<file path="src/rtl/vga_pkg.sv">
// Shared VGA definitions: 640x480@60 timing defaults, colour type and
// constants, pixel memory dimension and the sync/blank control bundle.
package vga_pkg;

  localparam int CNT_W      = 10;

  localparam int H_ACTIVE_D = 640;
  localparam int H_FP_D     = 16;
  localparam int H_SYNC_D   = 96;
  localparam int H_BP_D     = 48;
  localparam int V_ACTIVE_D = 480;
  localparam int V_FP_D     = 10;
  localparam int V_SYNC_D   = 2;
  localparam int V_BP_D     = 33;

  // Side length of the square 1-bit pixel memory.
  localparam int MEM_DIM    = 512;

  typedef logic [11:0] color_t;

  localparam color_t COLOR_WHITE = 12'hFFF;
  localparam color_t COLOR_BLACK = 12'h000;
  localparam color_t COLOR_BLUE  = 12'h00F;

  // Control bits that travel alongside the memory read.
  typedef struct packed {
    logic active;
    logic in_mem;
    logic hs_n;
    logic vs_n;
  } scan_ctl_t;

  // Blanked, sync inactive: the state the pins must show out of reset.
  localparam scan_ctl_t SCAN_CTL_IDLE = '{active: 1'b0, in_mem: 1'b0, hs_n: 1'b1, vs_n: 1'b1};

endpackage

</file>
<file path="src/rtl/delay_line.sv">
// Fixed-depth shift register with an asynchronous active-low clear to a
// parameterised value.
module delay_line #(
  parameter int               WIDTH     = 1,
  parameter int               DEPTH     = 1,
  parameter logic [WIDTH-1:0] CLEAR_VAL = '0
) (
  input  logic             clk_i,
  input  logic             rst_ni,
  input  logic [WIDTH-1:0] d_i,
  output logic [WIDTH-1:0] q_o
);

  logic [WIDTH-1:0] stage_q [DEPTH];

  // Shift one stage per clock; clear every stage on reset.
  always_ff @(posedge clk_i or negedge rst_ni) begin
    if (!rst_ni) begin
      for (int i = 0; i < DEPTH; i++) begin
        stage_q[i] <= CLEAR_VAL;
      end
    end else begin
      stage_q[0] <= d_i;
      for (int i = 1; i < DEPTH; i++) begin
        stage_q[i] <= stage_q[i-1];
      end
    end
  end

  assign q_o = stage_q[DEPTH-1];

endmodule

</file>
<file path="src/rtl/vga_scan_reader.sv">
// Raster scanner for the 512x512x1 pixel memory: drives the read address,
// realigns the returned bit with delayed sync/blank and drives the VGA pins.
module vga_scan_reader
  import vga_pkg::*;
#(
  parameter int     H_ACTIVE     = H_ACTIVE_D,
  parameter int     H_FP         = H_FP_D,
  parameter int     H_SYNC       = H_SYNC_D,
  parameter int     H_BP         = H_BP_D,
  parameter int     V_ACTIVE     = V_ACTIVE_D,
  parameter int     V_FP         = V_FP_D,
  parameter int     V_SYNC       = V_SYNC_D,
  parameter int     V_BP         = V_BP_D,
  parameter int     MEM_LATENCY  = 2,
  parameter color_t FG_COLOR     = COLOR_WHITE,
  parameter color_t BG_COLOR     = COLOR_BLACK,
  parameter color_t BORDER_COLOR = COLOR_BLUE
) (
  input  logic       read_clk,
  input  logic       resetn,
  output logic [9:0] read_x,
  output logic [9:0] read_y,
  input  logic       read_color,
  output logic [3:0] vga_r,
  output logic [3:0] vga_g,
  output logic [3:0] vga_b,
  output logic       vga_hs,
  output logic       vga_vs,
  output logic       frame_start
);

  localparam int H_TOTAL = H_ACTIVE + H_FP + H_SYNC + H_BP;
  localparam int V_TOTAL = V_ACTIVE + V_FP + V_SYNC + V_BP;

  localparam logic [CNT_W-1:0] H_LAST     = CNT_W'(H_TOTAL - 1);
  localparam logic [CNT_W-1:0] V_LAST     = CNT_W'(V_TOTAL - 1);
  localparam logic [CNT_W-1:0] H_ACT_END  = CNT_W'(H_ACTIVE);
  localparam logic [CNT_W-1:0] V_ACT_END  = CNT_W'(V_ACTIVE);
  localparam logic [CNT_W-1:0] MEM_END    = CNT_W'(MEM_DIM);
  localparam logic [CNT_W-1:0] HS_FIRST   = CNT_W'(H_ACTIVE + H_FP);
  localparam logic [CNT_W-1:0] HS_LAST    = CNT_W'(H_ACTIVE + H_FP + H_SYNC - 1);
  localparam logic [CNT_W-1:0] VS_FIRST   = CNT_W'(V_ACTIVE + V_FP);
  localparam logic [CNT_W-1:0] VS_LAST    = CNT_W'(V_ACTIVE + V_FP + V_SYNC - 1);

  logic [CNT_W-1:0] h_cnt_q, h_cnt_d;
  logic [CNT_W-1:0] v_cnt_q, v_cnt_d;
  logic             run_q;
  logic             frame_start_q, frame_start_d;
  scan_ctl_t        ctl_s0;
  scan_ctl_t        ctl_aligned;
  color_t           color_q, color_d;
  logic             hs_q, vs_q;

  // Next raster position; the first edge after reset holds (0,0) so the
  // address phase of pixel (0,0) is as long as any other.
  always_comb begin
    h_cnt_d = h_cnt_q;
    v_cnt_d = v_cnt_q;
    if (run_q) begin
      if (h_cnt_q == H_LAST) begin
        h_cnt_d = '0;
        v_cnt_d = (v_cnt_q == V_LAST) ? '0 : v_cnt_q + CNT_W'(1);
      end else begin
        h_cnt_d = h_cnt_q + CNT_W'(1);
      end
    end
    frame_start_d = (h_cnt_d == '0) && (v_cnt_d == '0);
  end

  // Counter stage: raster position and the address-phase frame marker.
  always_ff @(posedge read_clk or negedge resetn) begin
    if (!resetn) begin
      h_cnt_q       <= '0;
      v_cnt_q       <= '0;
      run_q         <= 1'b0;
      frame_start_q <= 1'b0;
    end else begin
      h_cnt_q       <= h_cnt_d;
      v_cnt_q       <= v_cnt_d;
      run_q         <= 1'b1;
      frame_start_q <= frame_start_d;
    end
  end

  // Decode blanking, memory window and syncs for the address being read.
  always_comb begin
    ctl_s0.active = (h_cnt_q < H_ACT_END) && (v_cnt_q < V_ACT_END);
    ctl_s0.in_mem = ctl_s0.active && (h_cnt_q < MEM_END);
    ctl_s0.hs_n   = !((h_cnt_q >= HS_FIRST) && (h_cnt_q <= HS_LAST));
    ctl_s0.vs_n   = !((v_cnt_q >= VS_FIRST) && (v_cnt_q <= VS_LAST));
  end

  // Delay the control bits by the memory latency so they meet read_color.
  delay_line #(
    .WIDTH    (4),
    .DEPTH    (MEM_LATENCY),
    .CLEAR_VAL(SCAN_CTL_IDLE)
  ) u_ctl_delay (
    .clk_i (read_clk),
    .rst_ni(resetn),
    .d_i   (ctl_s0),
    .q_o   (ctl_aligned)
  );

  // Colour select; past column 511 the memory address aliases, so the
  // data bit is ignored there and the border colour is shown instead.
  always_comb begin
    color_d = COLOR_BLACK;
    if (!ctl_aligned.active) begin
      color_d = COLOR_BLACK;
    end else if (ctl_aligned.in_mem) begin
      color_d = read_color ? FG_COLOR : BG_COLOR;
    end else begin
      color_d = BORDER_COLOR;
    end
  end

  // Output register: colour and syncs leave on the same edge.
  always_ff @(posedge read_clk or negedge resetn) begin
    if (!resetn) begin
      color_q <= COLOR_BLACK;
      hs_q    <= 1'b1;
      vs_q    <= 1'b1;
    end else begin
      color_q <= color_d;
      hs_q    <= ctl_aligned.hs_n;
      vs_q    <= ctl_aligned.vs_n;
    end
  end

  assign read_x      = h_cnt_q;
  assign read_y      = v_cnt_q;
  assign frame_start = frame_start_q;
  assign vga_r       = color_q[11:8];
  assign vga_g       = color_q[7:4];
  assign vga_b       = color_q[3:0];
  assign vga_hs      = hs_q;
  assign vga_vs      = vs_q;

endmodule

</file>
<file path="config.mk">
export PLATFORM = ihp-sg13g2
export DESIGN_NAME = vga_scan_reader
export DESIGN_NICKNAME = d
export VERILOG_FILES = /design/src/rtl/vga_pkg.sv /design/src/rtl/delay_line.sv /design/src/rtl/vga_scan_reader.sv
export SDC_FILE = /design/constraint.sdc
export NUM_CORES = 1
export LEC_CHECK = 0
export ABC_CLOCK_PERIOD_IN_PS = 1650
export BUFFER_PORTS_ARGS = -buffer_cell sg13g2_buf_2
export CAP_MARGIN = 0
export CORE_ASPECT_RATIO = 0.6
export CORE_MARGIN = 24
export CORE_UTILIZATION = 40
export DETAILED_ROUTE_END_ITERATION = 12
export GPL_ROUTABILITY_DRIVEN = 0
export GPL_TIMING_DRIVEN = 0
export HOLD_SLACK_MARGIN = 0.08
export PLACE_DENSITY = 0.63
export SLEW_MARGIN = 25
export SYNTH_ARGS = -nofsm -noshare
export SYNTH_HDL_FRONTEND = slang
export SYNTH_SLANG_ARGS = --single-unit
</file>
<file path="constraint.sdc">
create_clock -name read_clk -period 1.65 [get_ports read_clk]
set_input_delay 0.4125 -clock read_clk [delete_from_list [all_inputs] [get_ports read_clk]]
set_output_delay 0.4125 -clock read_clk [all_outputs]
set_load 0.02 [all_outputs]
</file>
==> key figures, run 1 <==
Timing
  – Final setup TNS: 0 ns
  – Actual slew at the worst max-slew pin: 0.288 ns
  – Min Tclk post-route: 1.53 ns
  – Relative slew slack: 0.885
  – Max-fanout violation count: 0
  – Fmax: 655 MHz
  – Final worst-path setup slack: 0.124 ns
  – Unrepaired setup endpoints after global routing: false
  – Final Cycle Share: 0.925
  – Final slew viol count: 0
  – Endpoints failing hold: 0
  – Clock Skews: 0.00520 ns
  – Final setup fails: 0

Clocking
  – CTS root buffer: buf_4
  – H-Tree Level Count: 3
  – TritonCTS clock tree: built
  – Skew-Pair Late Insertion Delay: 0.22 ns
  – CTS sink count: 34
  – Clock transition at the registers of the reported paths: 0.04 ns
  – CTS Buf Count: 9
  – Post-CTS Setup Bufs: 0
  – Clock buffer depth: 2

Min path
  – Worst hold path type: flop to flop

Worst setup path
  – Critical path, cell by cell: buf_8, buf_2, and3_2, and4_1, buf_4, buf_4, nand4_1, a221oi_1, and4_1
  – Req. time, crit path: 1.75 ns
  – WS Path Type: flop to flop
  – CP Launch Type: flop
  – CP Capture Type: flop
  – WP data arrival: 1.62 ns
  – Worst path max stage delay: 0.21 ns
  – Critical-path maximum fanout: 8
  – Worst Path Buf+Inv: 4
  – Crit path max-delay family: simple AND/OR/NAND/NOR gates
  – Slowest CP cell: dfrbpq_1

Placed design
  – PortBufs: 37
  – Dpl ws: -0.0124 ns
  – Post-DP HPWL: 4160 um

Die
  – Die height: 114 um
  – Initial Util: 0.435
  – I/O Pins: 38
  – Die Area: 17900 um^2
  – Die extent in x: 158 um
  – Tap cell count: 0
  – Core Area: 6620 um^2
  – Core Rows: 16

Synth
  – Post-Synthesis Cells: 153
  – Syn avg cell area: 18.8 um^2
  – Syn Nets: 156
  – Post-synthesis sequential area ratio: 0.578
  – Synth Cell Area: 2880 um^2
  – Predominant post-synthesis flop cell: dfrbpq_1
  – Cell variety after synth: 32
  – Yosys Warn Count: 1
  – Synth Register Bits: 34

Global route
  – All-Layer GR Usage: 0.0436
  – GRT Max-Usage Layer: Metal2
  – Vias in the first global route: 1312
  – Metal2 Use GR: 0.103
  – First-pass GRT wire length: 8450 um
  – Largest net degree at the start of global routing: 9
  – Initial antenna violation count: 0
  – GRT Metal4 Usage: 0.00156
  – GR Layer Usage Metal3: 0.0734
  – Grt ovf: 0

Detailed routing
  – DRT Pass-1 Iters: 4
  – DRC viols: 0
  – Metal2 WL: 2640 um
  – Antenna violation net count after detailed routing: 0
  – Wire per inst: 25.1 um
  – WL Metal3: 2600 um
  – Iter 0 DRT Violations: 41
  – Vias post-DR: 1260
  – Vias per cell: 5.92
  – WL Metal4: 117 um
  – Total Wirelength: 5350 um

Cells and area
  – Fraction of layout cells with a size suffix above 1: 0.272
  – Ant. Diodes: 0
  – Area grow syn2layout: 19.6%
  – Final #Nets: 212

Power and ir drop
  – Power Density: 567 nW/um^2
  – Leak pwr: 214 nW
  – VDD IR-drop max: 0.00393 V

Run status
  – Outcome: finished, final reports clean

Run
  – Max cap viols: 0
worst reg2reg max path, delay by kind of cell (launching register included):
| kind | cells | stage delay (ns) |
|---|---|---|
| buffers and inverters | 4 | 0.40 |
| AOI/OAI and AO/OA | 1 | 0.15 |
| DFF | 1 | 0.21 |
| and+or+nand+nor | 4 | 0.64 |
state kept, by name, summed over array words and instances (netlist names):
| signal | flops |
|---|---|
| vga_hs | 1 |
| u_ctl_delay.q_o | 4 |
| vga_vs | 1 |
| frame_start | 1 |
| color_q | 2 |
| run_q | 1 |
| u_ctl_delay.stage_q | 4 |
| read_x | 10 |
| read_y | 10 |
repair_timing:
item	CTS	global route
gates cloned	0	0
gates resized for setup	1	2
hold endpoints to repair	0	0
hold buffers	0	0
setup endpoints to repair	1	1
area by class of cell:
cell class	instances	area (um^2)
Fill cell	386	3170
Sequential cell	34	1670
Multi-Input combinational cell	95	1030
Timing Repair Buffer	45	403
Clock buffer	9	131
Buffer	14	125
Inverter	9	49.0
Clock inverter	6	32.7
Tie cell	1	7.26
worst paths after layout:
path / start / endpoint / slack [ns] / depth (start not counted)
max: read_x[8] / frame_start / 0.12 / 9
min: u_ctl_delay.q_o[0] / vga_vs / 0.19 / 0
max reg2reg: read_x[8] / frame_start / 0.12 / 9
min reg2reg: u_ctl_delay.q_o[0] / vga_vs / 0.19 / 0
max in group asynchronous: resetn / frame_start / 0.74 / 3
min in group asynchronous: resetn / read_y[6] / 0.56 / 2
metal layers:
metal   part of all wire  up-vias
Metal1                 -      664
Metal2              0.49      571
Metal3              0.49       25
Metal4             0.022        0
Metal5                 0        -
cells in the final DEF (no fill, tap or decap):
cell type	n
a21o_1	4
a21oi_1	2
a221oi_1	2
a22oi_1	1
and2_1	5
and3_1	2
and3_2	2
and4_1	4
and4_2	1
buf_1	18
buf_2	38
buf_4	11
buf_8	1
dfrbpq_1	34
inv_1	15
nand2_1	12
nand2b_1	3
nand2b_2	1
nand3_1	3
nand4_1	6
nor2_1	3
nor2_2	1
nor3_1	8
nor3_2	1
nor4_1	4
nor4_2	1
o21ai_1	9
or2_1	4
or2_2	1
or4_1	1
tiehi	1
xnor2_1	8
xor2_1	6
cells by family after synthesis:
family	Yosys count	synth area share
AO/OA/AOI/OAI	18	0.0661
XOR/XNOR	14	0.0705
other	1	0.00252
flip-flops	34	0.578
AND/OR/NAND/NOR	63	0.222
buffers and inverters	23	0.0605
cell usage after synthesis, drive strengths merged, types with 3 or more instances:
library cell | number | area, um^2
nand4 | 6 | 65.3
nand2 | 12 | 87.1
nor4 | 5 | 65.3
nand2b | 4 | 41.7
nand3 | 3 | 27.2
or2 | 5 | 47.2
o21ai | 9 | 81.6
xor2 | 6 | 87.1
buf | 14 | 125
nor2 | 4 | 32.7
and2 | 5 | 45.4
xnor2 | 8 | 116
dfrbpq | 34 | 1670
inv | 9 | 49.0
and3 | 4 | 50.8
a21o | 4 | 50.8
and4 | 5 | 74.4
nor3 | 9 | 88.9
report_power, final:
part,internal [mW],switching [mW],total (mW)
clock network,0.210,0.197,0.408
registers,1.21,0.0777,1.29
logic,0.113,0.143,0.256
metrics by stage:
stage               instances  hold WS (ns)  instance area (um^2)  total power, mW   util
finish                    213         0.195                  3450             1.95  0.521
global route              213         0.193                  3450             2.04  0.521
CTS                       213         0.192                  3440             1.98  0.520
detailed placement        198         0.184                  3270             1.57  0.495
global placement          190         0.184                  3220             1.56  0.486
floorplan                 153         0.184                  2880             1.44      -
No activity file was read; power rests on OpenSTA's default activity.
==> inputs of run 2 (changes only) <==
ABC_AREA = 1   (was not set)
PLACE_DENSITY = 0.62   (was 0.63)
SYNTH_HIERARCHICAL = 1   (was not set)
==> key figures, run 2 <==
Run status
  – Outcome: finished, final reports clean

Timing
  – Min Tclk post-route: 1.49 ns (-0.0312 ns)
  – Final setup TNS: 0 ns (unchanged)
  – Clock Skews: 0.00486 ns (-0.000341 ns)
  – Actual slew at the worst max-slew pin: 0.313 ns (+0.0252 ns)
  – Final setup fails: 0 (unchanged)
  – Fmax: 669 MHz (+2.1%)
  – Max-fanout violation count: 0 (unchanged)
  – Final Cycle Share: 0.906 (-0.0189)
  – Final slew viol count: 0 (unchanged)
  – Relative slew slack: 0.875 (-0.0100)
  – Endpoints failing hold: 0 (unchanged)
  – Unrepaired setup endpoints after global routing: false

Die
  – Initial Util: 0.424 (-0.0118)
  – Core Area: 7250 um^2 (+9.5%)
  – Die Area: 18700 um^2 (+4.1%)
  – Core Rows: 17 (+1)
  – Die height: 116 um (+1.9%)
  – Tap cell count: 0 (unchanged)
  – I/O Pins: 38 (unchanged)
  – Die extent in x: 161 um (+2.2%)

Detailed routing
  – Antenna violation net count after detailed routing: 0 (unchanged)
  – Total Wirelength: 5910 um (+10%)
  – Iter 0 DRT Violations: 36 (-12%)
  – Vias post-DR: 1391 (+10%)
  – DRT Pass-1 Iters: 4 (unchanged)
  – DRC viols: 0 (unchanged)
  – Metal2 WL: 2850 um (+8.1%)
  – WL Metal3: 3010 um (+16%)
  – Highest metal used: Metal4
  – WL Metal4: 43 um (-63%)
  – Wire per inst: 21.8 um (-13%)
  – Vias per cell: 5.13 (-13%)

Global route
  – First-pass GRT wire length: 9220 um (+9.1%)
  – Vias in the first global route: 1453 (+11%)
  – Grt ovf: 0 (unchanged)
  – Largest net degree at the start of global routing: 9 (unchanged)
  – All-Layer GR Usage: 0.0457 (+0.00211)
  – Initial antenna violation count: 0 (unchanged)

Worst setup path
  – WP data arrival: 1.60 ns (-0.02 ns)
  – Critical path, cell by cell: nand3_1, nor2_2, nand2_2, nor3_2, nor2_2, nor2_2, nand2_1, nor2_1, nand2_1, nor2_1
  – Worst Path Buf+Inv: 0 (-4)
  – Req. time, crit path: 1.75 ns (about the same)
  – CP Launch Type: flop
  – Critical-path maximum fanout: 8 (unchanged)
  – Cell repeated most along the worst path: nor2_2
  – Crit path max-delay family: simple AND/OR/NAND/NOR gates
  – CP Capture Type: flop
  – WS Path Type: flop to flop
  – Worst path max stage delay: 0.23 ns (+0.02 ns)
  – Slowest CP cell: dfrbpq_1

Cells and area
  – Most common cell after layout, fill and taps aside: inv_1
  – Final instance area: 3610 um^2 (+4.8%)
  – Post-Layout Cell Count: 271 (+27%)
  – Most frequent cells in the layout: inv_1 (44), nand2_1 (38), buf_2 (37), dfrbpq_1 (34), nor2_1 (22)
  – Final #Nets: 270 (+27%)
  – Ant. Diodes: 0 (unchanged)
  – Area grow syn2layout: 17.7%
  – Fraction of layout cells with a size suffix above 1: 0.221 (-0.0509)
  – Post-layout util: 0.498 (-0.0225)

Clocking
  – Skew-Pair Late Insertion Delay: 0.23 ns (about the same)
  – CTS Buf Count: 9 (unchanged)
  – CTS root buffer: buf_4
  – CTS sink count: 34 (unchanged)
  – Post-CTS Setup Bufs: 0 (unchanged)
  – CTS resizes: 0 (-1)
  – Clock buffer depth: 2 (unchanged)
  – TritonCTS clock tree: built
  – H-Tree Level Count: 3 (unchanged)
  – Clock transition at the registers of the reported paths: 0.04 ns (about the same)
  – Post-CTS Hold Buffers: 0 (unchanged)

Placed design
  – Placed instance area: 3450 um^2 (+5.3%)
  – Post-DP HPWL: 4750 um (+14%)
  – PortBufs: 37 (unchanged)
  – # placed instances: 256 (+29%)

Synth
  – Synth top area share: 0.543 (-0.0355)
  – Syn avg cell area: 14.4 um^2 (-23%)
  – Most frequent cells after synthesis: inv_1 (38), nand2_1 (38), dfrbpq_1 (34)
  – Post-synthesis sequential area ratio: 0.543 (-0.0355)
  – Synth Cell Area: 3070 um^2 (+6.5%)
  – Post-Synthesis Cells: 213 (+39%)
  – Syn Nets: 216 (+38%)
  – Cell variety after synth: 20 (-38%)
  – Cell taking the most area after synthesis: dfrbpq_1
  – Predominant post-synthesis flop cell: dfrbpq_1
  – Yosys Warn Count: 4 (+3)
  – Synth Register Bits: 34 (unchanged)
  – Synth area leaders: dfrbpq_1 (54%), nand2_1 (9.0%), inv_1 (6.7%)

Power and ir drop
  – Reg power frac: 0.624 (-0.036)
  – VDD IR-drop max: 0.0222 V (+460%)
  – Clock power share: 0.199 (-0.010)
  – Combinational share of power: 0.176 (+0.045)
  – Power Internal: 1.57 mW (+2.3%)
  – Leak pwr: 237 nW (+11%)
  – Switch Pwr: 0.492 mW (+18%)
  – Net Sw Frac: 0.239 (+0.0245)
  – Power Density: 571 nW/um^2 (+0.74%)

Min path
  – Worst hold path type: flop to flop

Run
  – Max cap viols: 0 (unchanged)
[run 2: cell families after synthesis]
group,Yosys count,share of synthesized area
xor+xnor,4,0.0189
simple gates,110,0.303
other cells,1,0.00236
buf+inv,56,0.110
flops,34,0.543
compound gates,8,0.0236
[run 2: metal layers]
metal / up-vias / GRT usage
Metal1: 783 / -
Metal2: 598 / 0.103
Metal3: 10 / 0.0815
Metal4: 0 / 0
Metal5: - / 0
[run 2: worst reg2reg max path, delay by kind of cell, from the launching register on]
family	cells	stage delay (ns)
flops	1	0.23
simple gates	10	1.16
[run 2: metrics by stage]
stage	power (mW)	hold slack, ns	setup WS [ns]
after CTS	2.09	0.194	0.184
after detailed placement	1.67	0.184	0.204
after global routing	2.18	0.201	0.0573
after floorplan	1.52	0.184	0.436
after global placement	1.66	0.184	0.200
final	2.06	0.194	0.155
[run 2: final timing paths]
path	start	to	slack, ns	cells past startpoint
max	read_x[0]	frame_start	0.16	10
min in group asynchronous	resetn	vga_hs	0.51	2
max in group asynchronous	resetn	frame_start	0.84	3
min	u_ctl_delay/stage_q[5]	u_ctl_delay/q_o[1]	0.19	0
min reg2reg	u_ctl_delay/stage_q[5]	u_ctl_delay/q_o[1]	0.19	0
max reg2reg	read_x[0]	frame_start	0.16	10
[run 2: power groups by stage]
stage | registers [mW] | logic [mW] | clock network [mW]
6_report | 1.29 | 0.364 | 0.412
5_1_grt | 1.30 | 0.409 | 0.472
4_1_cts | 1.29 | 0.374 | 0.431
3_3_place_gp | 1.30 | 0.366 | 0
3_5_place_dp | 1.30 | 0.374 | 0
2_1_floorplan | 1.34 | 0.179 | 0
[run 2: layout make-up]
cell class              count  area (um^2)
plain buffers              14          102
clock buffers               9          131
clock inverters             6         32.7
fillers                   453         3640
inverters                  42          236
multi-input cells         122         1060
flip-flops and latches     34         1670
tie cells                   1         7.26
repair buffers             43          379
==> inputs of run 3 (changes only) <==
PLACE_DENSITY = not set   (was 0.62)
==> key figures, run 3 (same netlist as run 2, synthesis figures left out) <==
Run status
  – Outcome: finished, final reports clean

Timing
  – Actual slew at the worst max-slew pin: 0.333 ns (+0.0202 ns)
  – Final setup fails: 0 (unchanged)
  – Min Tclk post-route: 1.43 ns (-0.0697 ns)
  – Unrepaired setup endpoints after global routing: false
  – Final slew viol count: 0 (unchanged)
  – Clock Skews: 0.00633 ns (+0.00147 ns)
  – Max-fanout violation count: 0 (unchanged)
  – Final hold slack: 0.197 ns (+0.00322 ns)
  – Final setup TNS: 0 ns (unchanged)
  – Final Cycle Share: 0.864 (-0.0422)
  – Relative slew slack: 0.867 (-0.00807)
  – Fmax: 702 MHz (+4.9%)
  – Endpoints failing hold: 0 (unchanged)

Cells and area
  – Post-Layout Cell Count: 271 (unchanged)
  – Most common cell after layout, fill and taps aside: inv_1
  – Post-layout util: 0.498 (unchanged)
  – Ant. Diodes: 0 (unchanged)
  – Final #Nets: 270 (unchanged)
  – Register Area: 1670 um^2 (unchanged)
  – Area of the multi-input gates: 1060 um^2 (unchanged)
  – Fillers: 458 (+1.1%)
  – Fraction of layout cells with a size suffix above 1: 0.221 (unchanged)
  – Area grow syn2layout: 17.7% (unchanged)
  – Most frequent cells in the layout: inv_1 (44), nand2_1 (38), buf_2 (37), dfrbpq_1 (34), nor2_1 (22)

Clocking
  – Skew-Pair Late Insertion Delay: 0.23 ns (about the same)
  – Clock transition at the registers of the reported paths: 0.04 ns (about the same)
  – TritonCTS clock tree: built
  – CTS Buf Count: 9 (unchanged)
  – CTS root buffer: buf_4
  – CTS resizes: 0 (unchanged)
  – CTS sink count: 34 (unchanged)
  – Post-CTS Hold Buffers: 0 (unchanged)
  – Post-CTS Setup Bufs: 0 (unchanged)
  – Clock buffer depth: 2 (unchanged)
  – H-Tree Level Count: 3 (unchanged)

Die
  – Die height: 116 um (unchanged)
  – Die Area: 18700 um^2 (unchanged)
  – I/O Pins: 38 (unchanged)
  – Die extent in x: 161 um (unchanged)
  – Core Rows: 17 (unchanged)
  – Core Area: 7250 um^2 (unchanged)
  – Initial Util: 0.424 (unchanged)
  – Tap cell count: 0 (unchanged)

Detailed routing
  – Vias per cell: 5.22 (+1.7%)
  – Antenna violation net count after detailed routing: 0 (unchanged)
  – DRC viols: 0 (unchanged)
  – Wire per inst: 22.1 um (+1.3%)
  – DRT Pass-1 Iters: 4 (unchanged)
  – Iter 0 DRT Violations: 74 (+110%)
  – Vias post-DR: 1415 (+1.7%)
  – Total Wirelength: 5980 um (+1.3%)

Global route
  – Initial antenna violation count: 0 (unchanged)
  – Vias in the first global route: 1543 (+6.2%)
  – All-Layer GR Usage: 0.0466 (+0.000890)
  – Grt ovf: 0 (unchanged)
  – First-pass GRT wire length: 9550 um (+3.6%)
  – Largest net degree at the start of global routing: 9 (unchanged)

Worst setup path
  – Worst r2r dst: frame_start
  – WP data arrival: 1.53 ns (-0.07 ns)
  – Critical path, cell by cell: nand3_1, nor2_2, nand2_2, nor3_2, nor2_2, nor2_2, nand2_1, nor2_1, nand2_1, nor2_1
  – Cell repeated most along the worst path: nor2_2
  – R2R Setup Slk: 0.22 ns (+0.07 ns)
  – CP Launch Type: flop
  – RR Startpoint: read_x[0]
  – Critical-path maximum fanout: 8 (unchanged)
  – Worst path max stage delay: 0.23 ns (about the same)
  – Req. time, crit path: 1.76 ns (about the same)
  – Worst Path Buf+Inv: 0 (unchanged)
  – WS Path Type: flop to flop
  – Worst r2r path cells: 10 (unchanged)
  – CP Capture Type: flop
  – Crit path max-delay family: simple AND/OR/NAND/NOR gates
  – Slowest CP cell: dfrbpq_1

Placed design
  – PortBufs: 37 (unchanged)
  – Post-DP HPWL: 4750 um (+0.19%)
  – # placed instances: 256 (unchanged)

Min path
  – Hold Path Depth: 0 (unchanged)
  – Hold endpoint: u_ctl_delay/q_o[1]
  – Hold path start: u_ctl_delay/stage_q[5]
  – Worst hold path type: flop to flop

Power and ir drop
  – Final Power: 2.07 mW (+0.40%)
  – Leak pwr: 237 nW (unchanged)
  – VDD IR-drop max: 0.00690 V (-69%)
  – Power Density: 574 nW/um^2 (+0.40%)

Run
  – Max cap viols: 0 (unchanged)
run 3: worst max path at each step:
| stage | cells after the start | slack (ns) | from | end |
|---|---|---|---|---|
| floorplan | 10 | 0.44 | read_x[0] | frame_start |
| global placement | 10 | 0.23 | read_x[0] | frame_start |
| detailed placement | 10 | 0.22 | read_x[0] | frame_start |
| CTS | 10 | 0.21 | read_x[0] | frame_start |
| global route | 10 | 0.005 | read_x[0] | frame_start |
| finish | 10 | 0.22 | read_x[0] | frame_start |
run 3: metrics by stage:
stage               setup WS, ns  area, um^2
global placement           0.235        3410
finish                     0.225        3610
global route             0.00458        3610
detailed placement         0.223        3450
CTS                        0.207        3610
floorplan                  0.436        3070
run 3: worst reg2reg max path, stage by stage, from the launching register on:
cell and delay, ns:
dfrbpq_1 0.23, nand3_1 0.22, nor2_2 0.12, nand2_2 0.16
nor3_2 0.17, nor2_2 0.08, nor2_2 0.05, nand2_1 0.06
nor2_1 0.08, nand2_1 0.07, nor2_1 0.06
run 3: routing by layer:
layer	vias up	wire (um)	share of wire	GRT usage
Metal3	4	3080	0.52	0.0848
Metal5	-	0	0	0
Metal4	0	20	0.0033	0
Metal1	782	-	-	-
Metal2	629	2880	0.48	0.103
run 3: cell type report:
cell class | count | area share
tie cells | 1 | 0.00201
inverters | 42 | 0.0653
clock inverters | 6 | 0.00904
multi-input cells | 122 | 0.293
repair buffers | 43 | 0.105
clock buffers | 9 | 0.0362
flip-flops and latches | 34 | 0.461
plain buffers | 14 | 0.0281
run 3: power by group:
part | total (mW) | switching, mW | internal [mW]
combinational | 0.367 | 0.228 | 0.139
sequential | 1.29 | 0.0649 | 1.22
clock | 0.419 | 0.208 | 0.210
total | 2.07 | 0.501 | 1.57
